$ cat config.mk
export PLATFORM = ihp-sg13g2
export DESIGN_NAME = pq_access_arb_flat
export DESIGN_NICKNAME = d
export VERILOG_FILES = /design/src/rtl/pq_arb_pkg.sv /design/src/rtl/pq_access_arb_if.sv /design/src/rtl/pq_access_arb_rr_pick3.sv /design/src/rtl/pq_access_arb.sv /design/src/flat_wrapper.sv
export SDC_FILE = /design/constraint.sdc
export NUM_CORES = 1
export LEC_CHECK = 0
export ABC_AREA = 1
export ABC_CLOCK_PERIOD_IN_PS = 1700
export BUFFER_PORTS_ARGS = -buffer_cell sg13g2_buf_2
export CAP_MARGIN = 10
export CORE_UTILIZATION = 40
export CTS_CLUSTER_SIZE = 6
export DETAILED_ROUTE_END_ITERATION = 12
export PLACE_DENSITY = 0.68
export SKIP_LAST_GASP = 1
export SLEW_MARGIN = 10
export SYNTH_ARGS = -nofsm -noshare
export SYNTH_HDL_FRONTEND = slang
export SYNTH_SLANG_ARGS = --single-unit
$ cat constraint.sdc
create_clock -name clk -period 1.7 [get_ports clk]
set_input_delay 0.34 -clock clk [delete_from_list [all_inputs] [get_ports clk]]
set_output_delay 0.34 -clock clk [all_outputs]
set_load 0.01 [all_outputs]
$ cat src/rtl/pq_arb_pkg.sv
`default_nettype none
// +-----------------------------------------------------------------+
// | pq_arb_pkg : shared types and constants for pq_access_arb      |
// | Revision   : 1.0                                               |
// +-----------------------------------------------------------------+
package pq_arb_pkg;

  typedef enum logic [1:0] {
    IDLE  = 2'd0,
    ISSUE = 2'd1,
    WAIT  = 2'd2
  } arb_state_t;

  localparam int         NREQ     = 3;
  localparam logic [1:0] REQ_ENQ0 = 2'd0;
  localparam logic [1:0] REQ_ENQ1 = 2'd1;
  localparam logic [1:0] REQ_DEQ  = 2'd2;

  // Successor in the fixed ring enq0 -> enq1 -> deq -> enq0.
  function automatic logic [1:0] rr_next(input logic [1:0] idx);
    return (idx >= REQ_DEQ) ? REQ_ENQ0 : idx + 2'd1;
  endfunction

endpackage
`default_nettype wire

$ cat src/rtl/pq_access_arb_if.sv
`default_nettype none
// +-----------------------------------------------------------------+
// | pq_access_arb_if : arbiter <-> priority-queue core bus          |
// | Revision         : 1.0                                          |
// +-----------------------------------------------------------------+
interface pq_access_arb_if #(
  parameter int KW = 8
) ();
  logic          pq_enq;
  logic          pq_deq;
  logic [KW-1:0] pq_ki;
  logic [KW-1:0] pq_ko;
  logic          pq_busy;
  logic          pq_full;
  logic          pq_empty;

  modport master (
    output pq_enq, pq_deq, pq_ki,
    input  pq_ko, pq_busy, pq_full, pq_empty
  );

  modport slave (
    input  pq_enq, pq_deq, pq_ki,
    output pq_ko, pq_busy, pq_full, pq_empty
  );
endinterface
`default_nettype wire

$ cat src/rtl/pq_access_arb_rr_pick3.sv
`default_nettype none
// +-----------------------------------------------------------------+
// | rr_pick3 : combinational 3-way round-robin picker               |
// | Revision : 1.0                                                  |
// +-----------------------------------------------------------------+
module rr_pick3
  import pq_arb_pkg::*;
(
  input  logic [NREQ-1:0] eligible,
  input  logic [1:0]      ptr,
  output logic            any,
  output logic [1:0]      winner
);

  always_comb begin
    logic [1:0] cand;
    any    = 1'b0;
    winner = REQ_ENQ0;
    cand   = (ptr > REQ_DEQ) ? REQ_ENQ0 : ptr;
    for (int i = 0; i < NREQ; i++) begin
      if (!any && eligible[cand]) begin
        any    = 1'b1;
        winner = cand;
      end
      cand = rr_next(cand);
    end
  end

endmodule
`default_nettype wire

$ cat src/rtl/pq_access_arb.sv
`default_nettype none
// +-----------------------------------------------------------------+
// | pq_access_arb : round-robin access arbiter for the PQ core      |
// | Optional timeout abort when PQ_ARB_TIMEOUT_EN is defined.       |
// | Revision      : 1.0                                             |
// +-----------------------------------------------------------------+
module pq_access_arb
  import pq_arb_pkg::*;
#(
  parameter int KW      = 8,
  parameter int TMO_CYC = 255
) (
  input  logic            clk,
  input  logic            rst,
  input  logic [1:0]      req_enq,
  input  logic [KW-1:0]   key_in0,
  input  logic [KW-1:0]   key_in1,
  input  logic            req_deq,
  output logic [1:0]      gnt_enq,
  output logic            gnt_deq,
  output logic            deq_valid,
  output logic [KW-1:0]   deq_key,
  pq_access_arb_if.master pq,
  output logic [1:0]      arb_state,
  output logic            err_tmo
);

  arb_state_t      r_state;
  arb_state_t      w_state_nxt;
  logic [1:0]      r_rr_ptr;
  logic            r_op_deq;
  logic [NREQ-1:0] w_elig;
  logic            w_any;
  logic [1:0]      w_winner;
  logic            w_issue;
  logic            w_done;
  logic            w_tmo_hit;

  // full and empty together is an illegal core report: grant nobody.
  always_comb begin
    w_elig = '0;
    if (!(pq.pq_full && pq.pq_empty))
      w_elig = {req_deq & ~pq.pq_empty, req_enq & {2{~pq.pq_full}}};
  end

  rr_pick3 u_pick (
    .eligible (w_elig),
    .ptr      (r_rr_ptr),
    .any      (w_any),
    .winner   (w_winner)
  );

`ifdef PQ_ARB_TIMEOUT_EN
  localparam int c_cnt_w = ($clog2(TMO_CYC + 1) > 8) ? $clog2(TMO_CYC + 1) : 8;
  localparam logic [c_cnt_w-1:0] c_tmo_last = c_cnt_w'(TMO_CYC - 1);

  logic [c_cnt_w-1:0] r_tmo_cnt;
  logic               r_err_tmo;

  assign w_tmo_hit = (r_state == WAIT) && pq.pq_busy && (r_tmo_cnt == c_tmo_last);
  assign err_tmo   = r_err_tmo;

  always_ff @(posedge clk or negedge rst) begin
    if (!rst) begin
      r_tmo_cnt <= '0;
      r_err_tmo <= 1'b0;
    end else begin
      r_err_tmo <= w_tmo_hit;
      if (r_state == ISSUE)
        r_tmo_cnt <= '0;
      else if (r_state == WAIT)
        r_tmo_cnt <= r_tmo_cnt + 1'b1;
    end
  end
`else
  logic w_unused_tmo;
  assign w_unused_tmo = (TMO_CYC == 0);
  assign w_tmo_hit    = 1'b0;
  assign err_tmo      = 1'b0;
`endif

  always_comb begin
    w_state_nxt = r_state;
    w_issue     = 1'b0;
    w_done      = 1'b0;
    case (r_state)
      IDLE: begin
        if (w_any) begin
          w_state_nxt = ISSUE;
          w_issue     = 1'b1;
        end
      end
      ISSUE: w_state_nxt = WAIT;
      WAIT: begin
        if (!pq.pq_busy) begin
          w_state_nxt = IDLE;
          w_done      = 1'b1;
        end else if (w_tmo_hit) begin
          w_state_nxt = IDLE;
        end
      end
      default: w_state_nxt = IDLE;
    endcase
  end

  always_ff @(posedge clk or negedge rst) begin
    if (!rst) r_state <= IDLE;
    else      r_state <= w_state_nxt;
  end

  always_ff @(posedge clk or negedge rst) begin
    if (!rst) begin
      r_rr_ptr   <= REQ_ENQ0;
      r_op_deq   <= 1'b0;
      gnt_enq    <= '0;
      gnt_deq    <= 1'b0;
      pq.pq_enq  <= 1'b0;
      pq.pq_deq  <= 1'b0;
      pq.pq_ki   <= '0;
      deq_key    <= '0;
      deq_valid  <= 1'b0;
    end else begin
      gnt_enq   <= '0;
      gnt_deq   <= 1'b0;
      pq.pq_enq <= 1'b0;
      pq.pq_deq <= 1'b0;
      deq_valid <= 1'b0;
      if (w_issue) begin
        r_rr_ptr <= rr_next(w_winner);
        r_op_deq <= (w_winner == REQ_DEQ);
        case (w_winner)
          REQ_ENQ0: begin
            gnt_enq   <= 2'b01;
            pq.pq_enq <= 1'b1;
            pq.pq_ki  <= key_in0;
          end
          REQ_ENQ1: begin
            gnt_enq   <= 2'b10;
            pq.pq_enq <= 1'b1;
            pq.pq_ki  <= key_in1;
          end
          default: begin
            gnt_deq   <= 1'b1;
            pq.pq_deq <= 1'b1;
          end
        endcase
      end
      // Result is captured on the WAIT exit edge, so it is valid in the first IDLE cycle.
      if (w_done && r_op_deq) begin
        deq_key   <= pq.pq_ko;
        deq_valid <= 1'b1;
      end
    end
  end

  assign arb_state = r_state;

endmodule
`default_nettype wire
$ cat src/flat_wrapper.sv
// flat-port wrapper written by rule: the top's interface ports become plain ports
module pq_access_arb_flat import pq_arb_pkg::*;
#(
  parameter int KW      = 8,
  parameter int TMO_CYC = 255
)
  (clk, rst, req_enq, key_in0, key_in1, req_deq, gnt_enq, gnt_deq, deq_valid, deq_key, arb_state, err_tmo, pq_pq_enq, pq_pq_deq, pq_pq_ki, pq_pq_ko, pq_pq_busy, pq_pq_full, pq_pq_empty);
  pq_access_arb_if #(.KW(KW)) pq_i ();
  input  logic clk;
  input  logic rst;
  input  logic [1:0] req_enq;
  input  logic [KW-1:0] key_in0;
  input  logic [KW-1:0] key_in1;
  input  logic req_deq;
  output logic [1:0] gnt_enq;
  output logic gnt_deq;
  output logic deq_valid;
  output logic [KW-1:0] deq_key;
  output logic [1:0] arb_state;
  output logic err_tmo;
  output wire logic [$bits(pq_i.pq_enq)-1:0] pq_pq_enq;
  output wire logic [$bits(pq_i.pq_deq)-1:0] pq_pq_deq;
  output wire logic [$bits(pq_i.pq_ki)-1:0] pq_pq_ki;
  input wire logic [$bits(pq_i.pq_ko)-1:0] pq_pq_ko;
  input wire logic [$bits(pq_i.pq_busy)-1:0] pq_pq_busy;
  input wire logic [$bits(pq_i.pq_full)-1:0] pq_pq_full;
  input wire logic [$bits(pq_i.pq_empty)-1:0] pq_pq_empty;
  assign pq_pq_enq = pq_i.pq_enq;
  assign pq_pq_deq = pq_i.pq_deq;
  assign pq_pq_ki = pq_i.pq_ki;
  assign pq_i.pq_ko = pq_pq_ko;
  assign pq_i.pq_busy = pq_pq_busy;
  assign pq_i.pq_full = pq_pq_full;
  assign pq_i.pq_empty = pq_pq_empty;
  pq_access_arb #(.KW(KW), .TMO_CYC(TMO_CYC)) u_core (.clk(clk), .rst(rst), .req_enq(req_enq), .key_in0(key_in0), .key_in1(key_in1), .req_deq(req_deq), .gnt_enq(gnt_enq), .gnt_deq(gnt_deq), .deq_valid(deq_valid), .deq_key(deq_key), .pq(pq_i), .arb_state(arb_state), .err_tmo(err_tmo));
endmodule
$ cat ihp-sg13g2_excerpts/config.mk
# From ihp-sg13g2/config.mk (excerpt)
# A value set with ?= is a default, which the design's own settings replace.
export DONT_USE_CELLS += \
sg13g2_lgcp_1 \
sg13g2_sighold \
sg13g2_slgcp_1 \
sg13g2_dfrbp_2
export MIN_ROUTING_LAYER    ?= Metal2
export MAX_ROUTING_LAYER    ?= Metal5
$ cat ihp-sg13g2_excerpts/tech.lef
# From ihp-sg13g2/lef/sg13g2_tech.lef (excerpt)
LAYER Metal1
  TYPE ROUTING ;
  DIRECTION HORIZONTAL ;
  PITCH 0.42 ;
  WIDTH 0.16 ;
END Metal1
LAYER Metal2
  TYPE ROUTING ;
  DIRECTION VERTICAL ;
  PITCH 0.48 ;
  WIDTH 0.20 ;
END Metal2
LAYER Metal3
  TYPE ROUTING ;
  DIRECTION HORIZONTAL ;
  PITCH 0.42 ;
  WIDTH 0.20 ;
END Metal3
LAYER Metal4
  TYPE ROUTING ;
  DIRECTION VERTICAL ;
  PITCH 0.48 ;
  WIDTH 0.20 ;
END Metal4
LAYER Metal5
  TYPE ROUTING ;
  DIRECTION HORIZONTAL ;
  PITCH 0.42 ;
  WIDTH 0.20 ;
END Metal5
# From ihp-sg13g2/lef/sg13g2_stdcell.lef (excerpt)
SITE CoreSite
  CLASS CORE ;
  SIZE 0.48 BY 3.78 ;
END CoreSite
$ cat ihp-sg13g2_excerpts/setRC.tcl
# From ihp-sg13g2/setRC.tcl (excerpt)
# Resistance in kohm and capacitance in pF, per um of wire. Final timing uses extracted values instead.
set_layer_rc -layer Metal2 -resistance 2.53519E-03 -capacitance 1.69121E-04
set_layer_rc -layer Metal3 -resistance 1.54329E-03 -capacitance 1.82832E-04
set_layer_rc -layer Metal4 -resistance 6.31424E-04 -capacitance 1.66454E-04
set_layer_rc -layer Metal5 -resistance 6.84051E-04 -capacitance 8.57431E-05
set_wire_rc -signal -resistance 2.07259E-03 -capacitance 1.73072E-04
set_wire_rc -clock -resistance 2.48603E-03 -capacitance 1.44812E-04
$ cat ihp-sg13g2_excerpts/cells.lib
/* An excerpt, not the whole library; the values are those that the flow read. It holds, for a
   selection of cell families, the type with the most total area after synthesis of run 1. It also
   covers part of the worst setup path after layout of run 1. Delay tables are given for some arcs
   of that path, cut to the rows and columns near its slews and loads. Everything else is left out.
   */
/* ihp-sg13g2/lib/sg13g2_stdcell_typ_1p20V_25C.lib */
library (sg13g2_stdcell_typ_1p20V_25C) {
  delay_model : table_lookup;
  capacitive_load_unit (1,pf);
  leakage_power_unit : "1pW";
  time_unit : "1ns";
  voltage_unit : "1V";
  nom_temperature : 25;
  nom_voltage : 1.2;
  operating_conditions (sg13g2_stdcell_typ_1p20V_25C) {
    process : 1;
    temperature : 25;
    voltage : 1.2;
  }
  lu_table_template (TIMING_DELAY_7x7ds1) {
    variable_1 : input_net_transition;
    variable_2 : total_output_net_capacitance;
  }
  cell (sg13g2_buf_1) {
    area : 7.2576;
    pin (X) {
      direction : "output";
      function : "A";
      timing () {
        related_pin : "A";
        timing_sense : positive_unate;
        timing_type : combinational;
        cell_rise (TIMING_DELAY_7x7ds1) {
          index_1 ("0.0966, 0.174");
          index_2 ("0.001, 0.0234, 0.039, 0.0648");
          values ( \
            "0.0829743, 0.149228, 0.192875, 0.26469", \
            "0.103788, 0.170779, 0.214343, 0.286279" \
          );
        }
      }
    }
    pin (A) {
      direction : "input";
      capacitance : 0.00226339;
    }
  }
  cell (sg13g2_dfrbpq_1) {
    area : 48.9888;
    cell_leakage_power : 510.516;
    pin (Q) {
      direction : "output";
      function : "IQ";
      timing () {
        related_pin : "CLK";
        timing_sense : non_unate;
        timing_type : rising_edge;
        cell_rise (TIMING_DELAY_7x7ds1) {
          index_1 ("0.0186, 0.0966");
          index_2 ("0.001, 0.0234");
          values ( \
            "0.156312, 0.221556", \
            "0.193883, 0.259702" \
          );
        }
      }
    }
    pin (CLK) {
      direction : "input";
      capacitance : 0.00276968;
    }
    pin (D) {
      direction : "input";
      capacitance : 0.00141962;
    }
    pin (RESET_B) {
      direction : "input";
      capacitance : 0.00508666;
    }
    ff (IQ,IQN) {
      clear : "RESET_B'";
      clocked_on : "CLK";
      next_state : "D";
    }
  }
  cell (sg13g2_inv_1) {
    area : 5.4432;
    cell_leakage_power : 63.0032;
    pin (Y) {
      direction : "output";
      function : "!(A)";
    }
    pin (A) {
      direction : "input";
      capacitance : 0.00286745;
    }
  }
  cell (sg13g2_inv_2) {
    area : 7.2576;
    pin (Y) {
      direction : "output";
      function : "!(A)";
      timing () {
        related_pin : "A";
        timing_sense : negative_unate;
        timing_type : combinational;
        cell_fall (TIMING_DELAY_7x7ds1) {
          index_1 ("0.0186, 0.0966");
          index_2 ("0.001, 0.0468");
          values ( \
            "0.0173028, 0.0716669", \
            "0.0342181, 0.117249" \
          );
        }
      }
    }
    pin (A) {
      direction : "input";
      capacitance : 0.00567488;
    }
  }
  cell (sg13g2_mux2_1) {
    area : 18.144;
    cell_leakage_power : 246.339;
    pin (X) {
      direction : "output";
      function : "(!S*A0)+(S*A1)";
    }
    pin (A0) {
      direction : "input";
      capacitance : 0.00278055;
    }
    pin (A1) {
      direction : "input";
      capacitance : 0.00288461;
    }
    pin (S) {
      direction : "input";
      capacitance : 0.00505031;
    }
  }
  cell (sg13g2_nand2_1) {
    area : 7.2576;
    cell_leakage_power : 81.2456;
    pin (Y) {
      direction : "output";
      function : "!(A*B)";
      timing () {
        related_pin : "A";
        timing_sense : negative_unate;
        timing_type : combinational;
        cell_fall (TIMING_DELAY_7x7ds1) {
          index_1 ("0.174, 0.3294");
          index_2 ("0.001, 0.0234, 0.039");
          values ( \
            "0.0657727, 0.201198, 0.27019", \
            "0.083334, 0.257155, 0.338092" \
          );
        }
      }
    }
    pin (A) {
      direction : "input";
      capacitance : 0.00288593;
    }
    pin (B) {
      direction : "input";
      capacitance : 0.00297812;
    }
  }
  cell (sg13g2_nor2_2) {
    area : 10.8864;
    cell_leakage_power : 165.861;
    pin (Y) {
      direction : "output";
      function : "!(A+B)";
    }
    pin (A) {
      direction : "input";
      capacitance : 0.00580332;
    }
    pin (B) {
      direction : "input";
      capacitance : 0.00560432;
    }
  }
  cell (sg13g2_nor3_1) {
    area : 9.072;
    pin (Y) {
      direction : "output";
      function : "!(A+B+C)";
      timing () {
        related_pin : "C";
        timing_sense : negative_unate;
        timing_type : combinational;
        cell_fall (TIMING_DELAY_7x7ds1) {
          index_1 ("0.0186, 0.0966");
          index_2 ("0.001, 0.0234");
          values ( \
            "0.0238641, 0.073307", \
            "0.0474234, 0.119443" \
          );
        }
      }
    }
    pin (A) {
      direction : "input";
      capacitance : 0.00301098;
    }
    pin (B) {
      direction : "input";
      capacitance : 0.00302226;
    }
    pin (C) {
      direction : "input";
      capacitance : 0.00289876;
    }
  }
  cell (sg13g2_xnor2_1) {
    area : 14.5152;
    pin (Y) {
      direction : "output";
      function : "!(A^B)";
      timing () {
        related_pin : "A";
        timing_sense : non_unate;
        timing_type : combinational;
        cell_rise (TIMING_DELAY_7x7ds1) {
          index_1 ("0.0186, 0.0966");
          index_2 ("0.001, 0.0234");
          values ( \
            "0.0543961, 0.186415", \
            "0.0819378, 0.218583" \
          );
        }
      }
    }
    pin (A) {
      direction : "input";
      capacitance : 0.00562179;
    }
    pin (B) {
      direction : "input";
      capacitance : 0.00508831;
    }
  }
}
# The excerpt's cells in the synthesized netlist of run 1
# synth_cells_by_type
cell_type,count,area_um2
dfrbpq_1,26,1273.7
nand2_1,51,370.1
mux2_1,8,145.2
inv_1,9,49.0
nor2_2,4,43.5
inv_2,5,36.3
buf_1,3,21.8
xnor2_1,1,14.5
nor3_1,1,9.1
other types (13),36,350.2
total,144,2313.4

# Cell delays on the worst setup path of the routed design of run 1
# Extracted parasitics: loads include the wires, and delays are computed at the effective capacitance, not at the whole load.
# layout_path_start
kind,register to register
launch_clk_at_ns,0.1866
# layout_arcs
cell_type,pins,edge_in_out,wire_delay_in_ns,in_slew_ns,load_cap_pF,cell_delay_ns,out_arrival_ns
dfrbpq_1,CLK -> Q,rise -> rise,0.0000,0.0437,0.0217,0.2286,0.4152
xnor2_1,A -> Y,rise -> rise,0.0003,0.0952,0.0191,0.1916,0.6071
nand2_1,A -> Y,rise -> fall,0.0002,0.1841,0.0043,0.0872,0.6944
nand3_1,A -> Y,fall -> rise,0.0000,0.0635,0.0146,0.0846,0.7791
nor3_1,C -> Y,rise -> fall,0.0001,0.0802,0.0077,0.0626,0.8418
nor2_2,B -> Y,fall -> rise,0.0001,0.0447,0.0172,0.0905,0.9324
inv_2,A -> Y,rise -> fall,0.0002,0.0892,0.0204,0.0665,0.9990
nor2_2,A -> Y,fall -> rise,0.0001,0.0490,0.0260,0.1258,1.1250
buf_1,A -> X,rise -> rise,0.0002,0.1235,0.0250,0.1611,1.2862
nand2_1,B -> Y,rise -> fall,0.0003,0.1084,0.0053,0.0827,1.3692
nand2_1,A -> Y,fall -> rise,0.0001,0.0501,0.0042,0.0414,1.4107
# layout_path_end
arrival_ns,1.4107
t_required_ns,1.7729
path_slack_ns,0.3622

==> results by stage, run 1 <==
Floorplan:
- The effective utilization at floorplan is 42.7%.
- The core region is 5410 um^2.
- In this run the core area contains 19 standard-cell rows.
- The width of the die is 111 um.
- The die extent in y is 111 um.
- The tapcell count is 0.
- The die covers approximately 12000 um^2.
- In this run the count of I/O pins placed on the die edge is 57.

Cells and area:
- The finished layout holds 209 standard cells, fillers aside.
- The number of antenna diodes in the final layout is 0.
- Of the cells placed in the final design, the portion with a size suffix greater than 1 is between 30% and 40%.
- Compared with the post-synthesis result, the final layout area differs by 25.2%.
- At the end of the flow, the number of nets in the layout was 241.
- Counting the fill cells in the layout gives 311.

Global route:
- The number of antenna violations at the first check in global routing is 0.
- The first global-routing pass estimated between 7 and 8 mm of wire.
- Summed over all layers, the global routing overflow is 0.
- The combined global-route utilization of all metal layers is 5.28%.
- The via count of the first global-routing pass is roughly 1200.
- Entering global routing, the biggest net connects 9 pins.

CTS:
- Clock tree synthesis inserted a total of 5 buffers.
- The clock latency reported for the late side of the worst-skew pair is 0.19 ns.
- The clock sink count is 26.
- In this run the post-CTS setup repair buffer count came out at 0.
- After clock tree synthesis, the clock-pin slew on the worst setup and hold paths is 0.05 ns.
- The H-tree depth is 2.
- The maximum clock insertion buffer count is 2.
- The total of cells resized after clock tree synthesis is 0.
- TritonCTS built the clock tree.
- Clock tree synthesis selected as its root buffer the cell buf_4.
- The count of hold-fix buffers inserted at cts is 0.

Placed design:
- The congestion estimate from routability-driven global placement came to 0.543.
- After legalization and detailed placement, the total HPWL measured 3.81 mm.
- Once placement completed, the tool counted placed cells totaling 202.
- Input and output buffers added on the ports amount to 55.

Power and ir drop:
- Net switching is 27.1% of the power.
- The proportion of power drawn by combinational gates is 33.5%.
- The sequential share of power is 56.4%.
- Summed over all cells, the static leakage comes to 173 nW.
- The power share of the clock group is 10.2%.
- The internal power of the cells is 1.66 mW.
- Power spread over the standard cell area amounts to between 700 and 800 nW/um^2.
- The total net switching power is 617 uW.
- The peak supply drop is 9.63 mV.

Critical path:
- STA classifies the critical path endpoint as a register.
- The maximum fanout count along the critical path is 7.
- STA classifies the critical path startpoint as a register.
- For the worst setup path, the data arrival time is between 1 and 1.5 ns.
- STA puts the critical path data required time at roughly 1.8 ns.
- The critical path is of the reg2reg type.
- The internal reg-to-reg setup slack is 0.36 ns.

Timing:
- Setup repair after global routing left no endpoint under its margin.
- The count of final hold-check violations is 0.
- The relative slew slack is between 90% and 100%.
- At the pin with the least slew margin, the transition time is 0.213 ns.
- Derived from the worst setup path, the maximum achievable clock frequency is between 0.7 and 0.8 GHz.
- The worst clock skew on the final layout is approximately 0.0016 ns.
- The number of slew-limit violations in the final report came to 0.
- The setup total negative slack is 0 ns.
- The post-layout minimum cycle time is approximately 1.3 ns.
- The number of max-fanout violations in the final report is 0.
- The setup-violating endpoint count in the final report is 0.
- After layout, the worst path uses 78.7% of the clock period.

Routing:
- Wires add up to 4.41 mm.
- The violation count after the first detailed-route iteration is between 40 and 50.
- After detailed routing, the number of vias per cell comes to 5.05.
- The wire length on Metal2 is 2.28 mm.
- The count of nets left with antenna violations once routing finished came out at 0.
- The final routed DRC violation total is 0.
- For this run, the detailed router's first-pass iteration total came to 4.
- Dividing the detail-routed wire length by the instance count gives between 20 and 25 um.
- Detailed routing placed a total of between 2 and 2.5 mm of wire on Metal3.
- The total via count after detailed routing is 1055.
- The detailed-routed wire length on Metal4 is 3 um.

Synthesis:
- After synthesis, the cell types taking the most area are dfrbpq_1 55%, nand2_1 16%, mux2_1 6.3%.
- The cell area after technology mapping is ~2300 um^2.
- The average instance in the mapped netlist occupies 16.1 um^2.
- The area share of the leading cell type in the synthesized netlist is 55.1%.
- Counting flops and latches in the post-synthesis netlist gives 26.
- The sequential element share of the synthesized area is 55.1%.
- By count the netlist is led by 51 x nand2_1, 26 x dfrbpq_1, 13 x nand3_1.
- The total nets after synthesis is 176.
- The total number of yosys warnings is 1.
- The dominant cell type by area after synthesis is dfrbpq_1.
- The number of library cell types mapped by synthesis is 22.
- The gate count after technology mapping is 144.
- Among all flip-flop cells after synthesis, the most frequent one is dfrbpq_1.
- Among all cell types in the netlist, the one instantiated most often is nand2_1.

Run status:
- The flow ran to the end, and the final reports show no timing, DRC or antenna violations.

Hold path:
- The path class of the tightest hold or removal check is reg2reg.

Flow run:
- The count of maximum capacitance violations is 0.
power groups by stage:
stage	logic, mW	clock network (mW)	registers (mW)
after floorplan	0.445	0	1.33
after global placement	0.756	0	1.29
after detailed placement	0.772	0	1.30
after CTS	0.777	0.238	1.29
after global routing	0.872	0.261	1.31
final	0.762	0.231	1.28
metal layers:
layer	part of all wire, %	GRT usage [%]
Metal4	0.068	0
Metal2	52	12.8
Metal5	0	0
Metal3	48	8.83
worst paths after layout:
check	start	to	cells after the start
setup / recovery	u_core.r_rr_ptr[1]	u_core.pq.pq_ki[3]	10
hold / removal	u_core.pq.pq_ki[6]	u_core.pq.pq_ki[6]	2
setup reg to reg	u_core.r_rr_ptr[1]	u_core.pq.pq_ki[3]	10
hold reg to reg	u_core.pq.pq_ki[6]	u_core.pq.pq_ki[6]	2
max in group asynchronous	rst	u_core.gnt_deq	3
min in group asynchronous	rst	u_core.pq.pq_ki[5]	1
flip-flops by register name (all words and copies together) (netlist names):
register          flops
u_core.arb_state      2
u_core.r_rr_ptr       2
u_core.r_op_deq       1
u_core.deq_valid      1
u_core.pq.pq_ki       8
u_core.deq_key        8
u_core.pq.pq_enq      1
u_core.gnt_deq        1
u_core.gnt_enq        2
stage by stage:
| step | cell area (um^2) | hold WS, ns | total power [mW] | util, % | worst slack [ns] |
|---|---|---|---|---|---|
| after detailed placement | 2810 | 0.283 | 2.07 | 52.0 | 0.194 |
| final | 2900 | 0.296 | 2.28 | 53.5 | 0.362 |
| after floorplan | 2310 | 0.268 | 1.78 | - | 0.481 |
| after CTS | 2900 | 0.298 | 2.30 | 53.5 | 0.366 |
| after global placement | 2810 | 0.280 | 2.04 | 52.0 | 0.281 |
| after global routing | 2900 | 0.316 | 2.44 | 53.5 | 0.152 |
cell usage in the layout (no fill, tap or decap), drive strengths merged:
master and instances:
nor4 1, dfrbpq 26, inv 16, mux2 8, nand2 55, nand2b 2
buf 68, nor3 1, a21oi 3, tielo 1, nand4 1, nand3 13
o21ai 2, nor2 7, and2 1, nor2b 3, xnor2 1
critical path, stage by stage, from the launching register on:
cell and delay, ns:
dfrbpq_1 0.23, xnor2_1 0.19, nand2_1 0.09, nand3_1 0.08, nor3_1 0.06, nor2_2 0.09
inv_2 0.07, nor2_2 0.13, buf_1 0.16, nand2_1 0.08, nand2_1 0.04
cell families (layout without fill, tap and decap cells):
family / after synthesis / in the layout / synth area share [%]
flip-flops: 26 / 26 / 55.1
other: 1 / 1 / 0.314
buffers and inverters: 19 / 84 / 6.27
AO/OA/AOI/OAI: 5 / 5 / 1.96
XOR/XNOR: 1 / 1 / 0.627
multiplexers: 8 / 8 / 6.27
AND/OR/NAND/NOR: 84 / 84 / 29.5
area by class of cell:
class,instances,area (um^2),share of cell area (%)
clock buffer,5,72.6,2.51
inverter,14,85.3,2.94
sequential,26,1270,44.0
tie,1,7.26,0.251
clock inverter,2,10.9,0.376
timing repair buffer,63,559,19.3
multi-input combinational,98,887,30.6
(Power assumes the default switching activity.)
==> inputs of run 2 (changes only) <==
--- a/config.mk
+++ b/config.mk
@@ -6,7 +6,7 @@
 export NUM_CORES = 1
 export LEC_CHECK = 0
 export ABC_AREA = 1
-export ABC_CLOCK_PERIOD_IN_PS = 1700
+export ABC_CLOCK_PERIOD_IN_PS = 1260
 export BUFFER_PORTS_ARGS = -buffer_cell sg13g2_buf_2
 export CAP_MARGIN = 10
 export CORE_UTILIZATION = 40
==> constraint.sdc (replaced) <==
create_clock -name clk -period 1.26 [get_ports clk]
set_input_delay 0.252 -clock clk [delete_from_list [all_inputs] [get_ports clk]]
set_output_delay 0.252 -clock clk [all_outputs]
set_load 0.01 [all_outputs]
==> results by stage, run 2 (synthesis results as in run 1) <==
Critical path:
- The largest individual stage delay along the critical path comes from the cell dfrbpq_2.
- Of all nets on the critical path, the largest fanout is 6.
- Data arrives at the worst endpoint at 1.28 ns.
- The worst setup path is captured at a register.
- The internal reg-to-reg setup slack is approximately 0.063 ns.
- The dominant cell type by count on the critical path is nand2_1.
- In this run the critical register-to-register path is captured at u_core.pq.pq_ki[5].
- The cell family contributing the most delay on the critical path is simple AND/OR/NAND/NOR gates.
- STA puts the critical path data required time at 1.34 ns.
- The worst register-to-register path has a depth of 9.
- The number of buffers and inverters on the critical path is 1.
- Traced cell by cell, the critical path runs through xnor2_1 > nand2_1 > nand3_1 > nand3_1 > nand2_1 > nor2_2 > buf_8 > nand2_1 > nand2_1.
- The sort of element at the start of the critical path is a register.
- The startpoint of the worst register-to-register path is u_core.r_rr_ptr[1].
- The critical path is of the reg2reg type.
- For this run, the slowest stage of the critical path takes approximately 0.21 ns.

Cells and area:
- In the final layout, the registers with the most flip-flops are u_core.deq_key (8), u_core.pq.pq_ki (8).
- The area growth from synthesis to layout is 29.6%.
- Leaving out fill and tap cells, the most frequent cell in the layout is buf_2.
- Cells with a size suffix above 1 make up 37.6% of the layout.
- The number of antenna diodes in the final layout is 0.
- The library cells used most frequently in the layout, excluding fill and tap cells, are 59 x buf_2, 50 x nand2_1, 24 x dfrbpq_1.
- The total number of nets in the final design is between 200 and 300.

Routing:
- In the routed design, unresolved DRC markers number 0.
- The post-detailed-routing wire length is 4.63 mm.
- Dividing the detail-routed wire length by the instance count gives 21.2 um.
- The total via count after detailed routing is 1106.
- The detail route stage leaves a number of antenna-violating nets equal to 0.
- The via-per-instance ratio is 5.07.
- The first routing iteration left 43 violations.
- The pre-antenna-repair detailed-routing pass consisted of 4 iterations.

Flow run:
- Max-cap violations in this run came to 0.

Global route:
- The via count of the first global-routing pass is 1182.
- The first global-routing pass estimated 7.30 mm of wire.
- The number of antenna violations at the first check in global routing is 0.
- The residual overflow from global routing is 0.
- Global routing used 5.45% of the available tracks.
- Entering global routing, the biggest net connects 9 pins.

Run status:
- The flow ran to the end, and the final reports show no timing, DRC or antenna violations.

Timing:
- Setup violations remaining at the end of the flow were counted as 0.
- The post-layout minimum cycle time is 1.20 ns.
- The number of slew-limit violations in the final report was 0.
- The number of max-fanout violations in the final report is 0.
- In the finished design, the share of the clock period the worst path needs comes to 95.0%.
- The transition time at the pin with the least slew margin is 0.237 ns.
- The setup total negative slack is 0 ns.
- Headroom to the max-slew limit came out at 90.6%.
- The worst clock skew on the final layout is roughly 0.0043 ns.
- The highest clock rate is 0.836 GHz.
- Setup repair after global routing could not meet its margin everywhere.
- The count of final hold-check violations is 0.

Floorplan:
- The width of the die is about 110 um.
- The flow inserted 0 tap cells.
- The area of the core is roughly 5400 um^2.
- The die area is 12300 um^2.
- The top-level I/O count is 57.
- For this configuration, the core starts out at a cell density of a little over two fifths.
- The die extent in y is 111 um.
- The number of rows created at floorplan is 19.

Placed design:
- Routability-driven placement finished with a final weighted congestion of 0.543.
- After legalization and detailed placement, the total HPWL measured ~3.8 mm.
- The count of input and output buffers is 55.

Hold path:
- The launch instance of the worst min-delay path is pq_pq_ko[2].
- The number of cells traversed by the worst hold path is 2.
- The min-delay analysis places its worst path in the category in2reg.
- The end point of the most critical hold path is u_core.deq_key[2].

CTS:
- The number of buffers inserted during clock tree synthesis is 5.
- TritonCTS built the clock tree.
- The count of hold-fix buffers inserted at cts is 0.
- The maximum clock insertion buffer count is 2.
- The clock latency reported for the late side of the worst-skew pair is 0.19 ns.
- CTS saw 26 sinks.
- The H-tree depth is 2.
- CTS placed an instance of buf_4 at the clock tree root.
- After clock tree synthesis, the clock-pin slew on the worst setup and hold paths is ~0.05 ns.

Power and ir drop:
- The areal power density over the cells is roughly 1100 nW/um^2.
- The design draws between 3 and 4 mW.
- VDD sags by at most 7.04 mV.
- The leakage power is 168 nW.
## run 2: where the power goes
group / switching (mW) / internal, mW / total [mW]
Clock: 0.168 / 0.151 / 0.320
Sequential: 0.107 / 1.63 / 1.74
Combinational: 0.596 / 0.558 / 1.15
## run 2: worst max-delay path by stage
stage / startpoint / end / slack [ns] / depth (start not counted)
2_1_floorplan: req_enq[1] / u_core.pq.pq_ki[0] / 0.13 / 10
3_3_place_gp: pq_pq_full / u_core.pq.pq_ki[3] / -0.007 / 12
3_5_place_dp: req_enq[1] / u_core.pq.pq_ki[5] / -0.05 / 11
4_1_cts: u_core.r_rr_ptr[1] / u_core.pq.pq_ki[5] / 0.009 / 10
5_1_grt: u_core.r_rr_ptr[1] / u_core.pq.pq_ki[4] / -0.09 / 9
6_report: u_core.r_rr_ptr[1] / u_core.pq.pq_ki[5] / 0.06 / 9
## run 2: repair_timing
action,CTS,global route
pin swaps,1,7
gates resized for setup,0,7
setup endpoints to repair,4,13
setup buffers,1,3
## run 2: stage by stage
stage	setup slack, ns	area, um^2	util [%]	instances	hold WS [ns]
2_1_floorplan	0.129	2310	-	144	0.268
3_3_place_gp	-0.00677	2860	52.8	207	0.280
3_5_place_dp	-0.0543	2860	52.8	207	0.283
4_1_cts	0.00858	2950	54.5	215	0.240
5_1_grt	-0.0904	3000	55.4	218	0.239
6_report	0.0632	3000	55.4	218	0.243
## run 2: final cells by class
cell class	count	area (um^2)
clock buffer	5	72.6
clock inverter	2	10.9
fill	315	2410
inverter	14	85.3
multi-input combinational	98	891
sequential	26	1280
tie	1	7.26
timing repair buffer	72	653
## run 2: routing by layer
layer   GRT usage [%]  wire length [um]  vias up
Metal5              0                 0        -
Metal4              0                52        0
Metal3           8.91              2180       10
Metal2           13.4              2390      477
Metal1              -                 -      619
==> inputs of run 3 (changes only) <==
--- a/config.mk
+++ b/config.mk
@@ -6,13 +6,15 @@
 export NUM_CORES = 1
 export LEC_CHECK = 0
 export ABC_AREA = 1
-export ABC_CLOCK_PERIOD_IN_PS = 1260
+export ABC_CLOCK_PERIOD_IN_PS = 1180
 export BUFFER_PORTS_ARGS = -buffer_cell sg13g2_buf_2
 export CAP_MARGIN = 10
-export CORE_UTILIZATION = 40
+export CELL_PAD_IN_SITES_DETAIL_PLACEMENT = 0
+export CELL_PAD_IN_SITES_GLOBAL_PLACEMENT = 1
+export CORE_UTILIZATION = 37
 export CTS_CLUSTER_SIZE = 6
 export DETAILED_ROUTE_END_ITERATION = 12
-export PLACE_DENSITY = 0.68
+export PLACE_DENSITY_LB_ADDON = 0.1
 export SKIP_LAST_GASP = 1
 export SLEW_MARGIN = 10
 export SYNTH_ARGS = -nofsm -noshare
==> constraint.sdc (replaced) <==
create_clock -name clk -period 1.18 [get_ports clk]
set_input_delay 0.236 -clock clk [delete_from_list [all_inputs] [get_ports clk]]
set_output_delay 0.236 -clock clk [all_outputs]
set_load 0.01 [all_outputs]
==> results by stage, run 3 (synthesis results as in run 1) <==
Power and ir drop:
- The internal portion of the total power is 2.49 mW.
- The proportion of power drawn by combinational gates is 35.8%.
- The total power draw is 3.43 mW.
- The total net switching power is about 930 uW.
- The sequential share of power is 54.2%.
- VDD sags by at most 5.40 mV.
- The share of total power dissipated in the clock network is 10.0%.
- The analysis attributes to cell leakage a power of 196 nW.
- The switching power share of the total is 27.2%.
- The areal power density over the cells is 1120 nW/um^2.

CTS:
- After clock tree synthesis, the clock-pin slew on the worst setup and hold paths is approximately 0.05 ns.
- The CTS tree is done.
- For this design, the sink count on the clock tree is 26.
- The H-tree was split into 2 levels.
- The clock root buffer is buf_4.
- The clock latency reported for the late side of the worst-skew pair is approximately 0.19 ns.
- The maximum clock insertion buffer count is 2.
- In this run, CTS created clock tree buffers numbering 5.

Floorplan:
- The floorplan step defined a die boundary enclosing 13000 um^2.
- The die extent in y is 114 um.
- The tapcell count is 0.
- The width of the die is 114 um.
- The area of the core is 5950 um^2.
- 57 I/O pins were placed.
- For this configuration, the core starts out at a cell density of between 30% and 40%.
- The number of rows created at floorplan is 20.

Timing:
- Headroom to the max-slew limit came out at 87.9%.
- The number of max-fanout violations in the final report was 0.
- For this run, the top clock speed supported by timing is 0.849 GHz.
- The least setup slack across all paths after layout is approximately 0.0015 ns.
- The ratio of final minimum period to clock period is 99.9%.
- The number of slew-limit violations in the final report is 0.
- The setup-violating endpoint count in the final report is 0.
- The transition time at the pin with the least slew margin is 0.303 ns.
- The worst clock skew on the final layout is 0.00170 ns.
- The tightest hold path in the finished design has a slack of 0.234 ns.
- The worst path in the final design needs a cycle of 1.18 ns, including I/O delays and setup.
- Setup repair after global routing could not meet its margin everywhere.
- The count of final hold-check violations is 0.

Placed design:
- Summed over all nets, the half-perimeter wirelength after detailed placement is 3.99 mm.
- Input and output buffers added on the ports amount to 55.
- The routability congestion estimate from global placement is roughly 0.53.
- In this run, placement finished with an instance count of 218.
- The worst setup slack before clock tree synthesis is -0.0786 ns.

Hold path:
- The worst hold path belongs to the class in2reg.
- Along the worst hold path, the cell count comes to 2.
- The launch instance of the worst min-delay path is pq_pq_ko[6].
- The worst hold path terminates at u_core.deq_key[6].

Cells and area:
- The largest registers in the layout are u_core.deq_key (8), u_core.pq.pq_ki (8).
- The finished layout holds ~230 standard cells, fillers aside.
- In the final design database the tool counted 259 nets.
- The area growth from synthesis to layout is 32.5%.
- In the layout the commonest cells are 60 x buf_2, 50 x nand2_1, 24 x dfrbpq_1.
- The share of final-layout standard cells stronger than drive strength 1 is 37.0%.
- The final standard cell utilization of the core is 51.5%.
- The count of inserted antenna diode cells is 0.
- The most common library cell in the layout ignoring fill and taps is buf_2.
- The layout has 359 filler cells.

Global route:
- The number of antenna violations at the first check in global routing is 0.
- The combined global-route utilization of all metal layers is 5.28%.
- The residual overflow from global routing is 0.
- The via count of the first global-routing pass is 1197.
- The global-route wire length before repair is about 7.5 mm.
- Entering global routing, the biggest net connects 9 pins.

Critical path:
- The worst register-to-register path begins at u_core.r_rr_ptr[1].
- STA classifies the critical path endpoint as a register.
- The path depth of the worst reg2reg path is 11.
- For the worst setup path, the data arrival time is roughly 1.3 ns.
- The internal reg-to-reg setup slack is ~0.0015 ns.
- Of all nets on the critical path, the largest fanout is 4.
- At the worst endpoint, the required time is 1.26 ns.
- STA classifies the critical path startpoint as a register.
- The most critical setup path has its startpoint at u_core.r_rr_ptr[1].
- The reg-to-reg endpoint is u_core.pq.pq_ki[5].
- The kind of critical path is reg2reg.

Routing:
- The via-per-instance ratio is 5.02.
- The total via count after detailed routing is 1140.
- The number of iterations in the first detailed-routing pass is 4.
- After detailed routing, the total wire length is 4.79 mm.
- In this run, the number of DRC markers left after iteration 0 of detailed routing was 45.
- The average routed wire per standard cell is 21.1 um.
- The count of nets left with antenna violations once routing finished came out at 0.
- In the routed design, unresolved DRC markers number 0.

Run status:
- The run finished with clean final reports.

Flow run:
- Max-cap violations in this run came to 0.
[run 3: cell count changes in the layout (fill, tap and decap cells not counted), sizes merged]
cell | before | now
buf | 77 | 86
[run 3: layout make-up]
cell class | count | area [um^2] | share of cell area (%)
inverters | 14 | 87.1 | 2.84
multi-input cells | 98 | 891 | 29.1
repair buffers | 81 | 720 | 23.5
tie cells | 1 | 7.26 | 0.237
clock buffers | 5 | 72.6 | 2.37
clock inverters | 2 | 10.9 | 0.355
flip-flops and latches | 26 | 1280 | 41.7
[run 3: power by group through the flow]
stage / Sequential, mW / Combinational (mW) / Clock (mW)
after floorplan: 1.92 / 0.641 / 0
after global placement: 1.86 / 1.21 / 0
after detailed placement: 1.87 / 1.23 / 0
after CTS: 1.86 / 1.24 / 0.353
after global routing: 1.88 / 1.39 / 0.384
final: 1.86 / 1.23 / 0.341
[run 3: per-layer routing]
| metal | part of all wire [%] | global-route usage [%] | wire length (um) | vias to the layer above |
|---|---|---|---|---|
| Metal1 | - | - | - | 635 |
| Metal2 | 54 | 13.3 | 2590 | 497 |
| Metal3 | 45 | 8.36 | 2140 | 8 |
| Metal4 | 1.1 | 0 | 52 | 0 |
| Metal5 | 0 | 0 | 0 | - |
[run 3: metrics by stage]
stage                     area, um^2  TNS [ns]
after global routing            3070     -1.04
final                           3070         0
after CTS                       3050  -0.00919
after global placement          2960    -0.254
after floorplan                 2310         0
after detailed placement        2960    -0.671
[run 3: worst max-delay path by stage]
stage | end | depth (start not counted)
after floorplan | u_core.pq.pq_ki[0] | 10
after global placement | u_core.pq.pq_ki[6] | 12
after detailed placement | u_core.pq.pq_ki[2] | 11
after CTS | u_core.pq.pq_ki[5] | 13
after global routing | u_core.pq.pq_ki[5] | 11
final | u_core.pq.pq_ki[5] | 11
[run 3: critical path, stage by stage (launching register included)]
cell,delay (ns)
dfrbpq_2,0.21
xnor2_1,0.16
nand2_2,0.06
nand3_1,0.11
nor2_2,0.08
nand3_1,0.11
nand2_2,0.06
buf_2,0.10
nand2_1,0.05
nand2_1,0.04
nand2_1,0.05
nand2_1,0.04
[run 3: what timing repair did]
| action | CTS | global route |
|---|---|---|
| setup endpoints to repair | 9 | 14 |
| pin swaps | 1 | 3 |
| setup buffers | 1 | 1 |
| resized for setup | 2 | 2 |
| hold buffers | 0 | 0 |
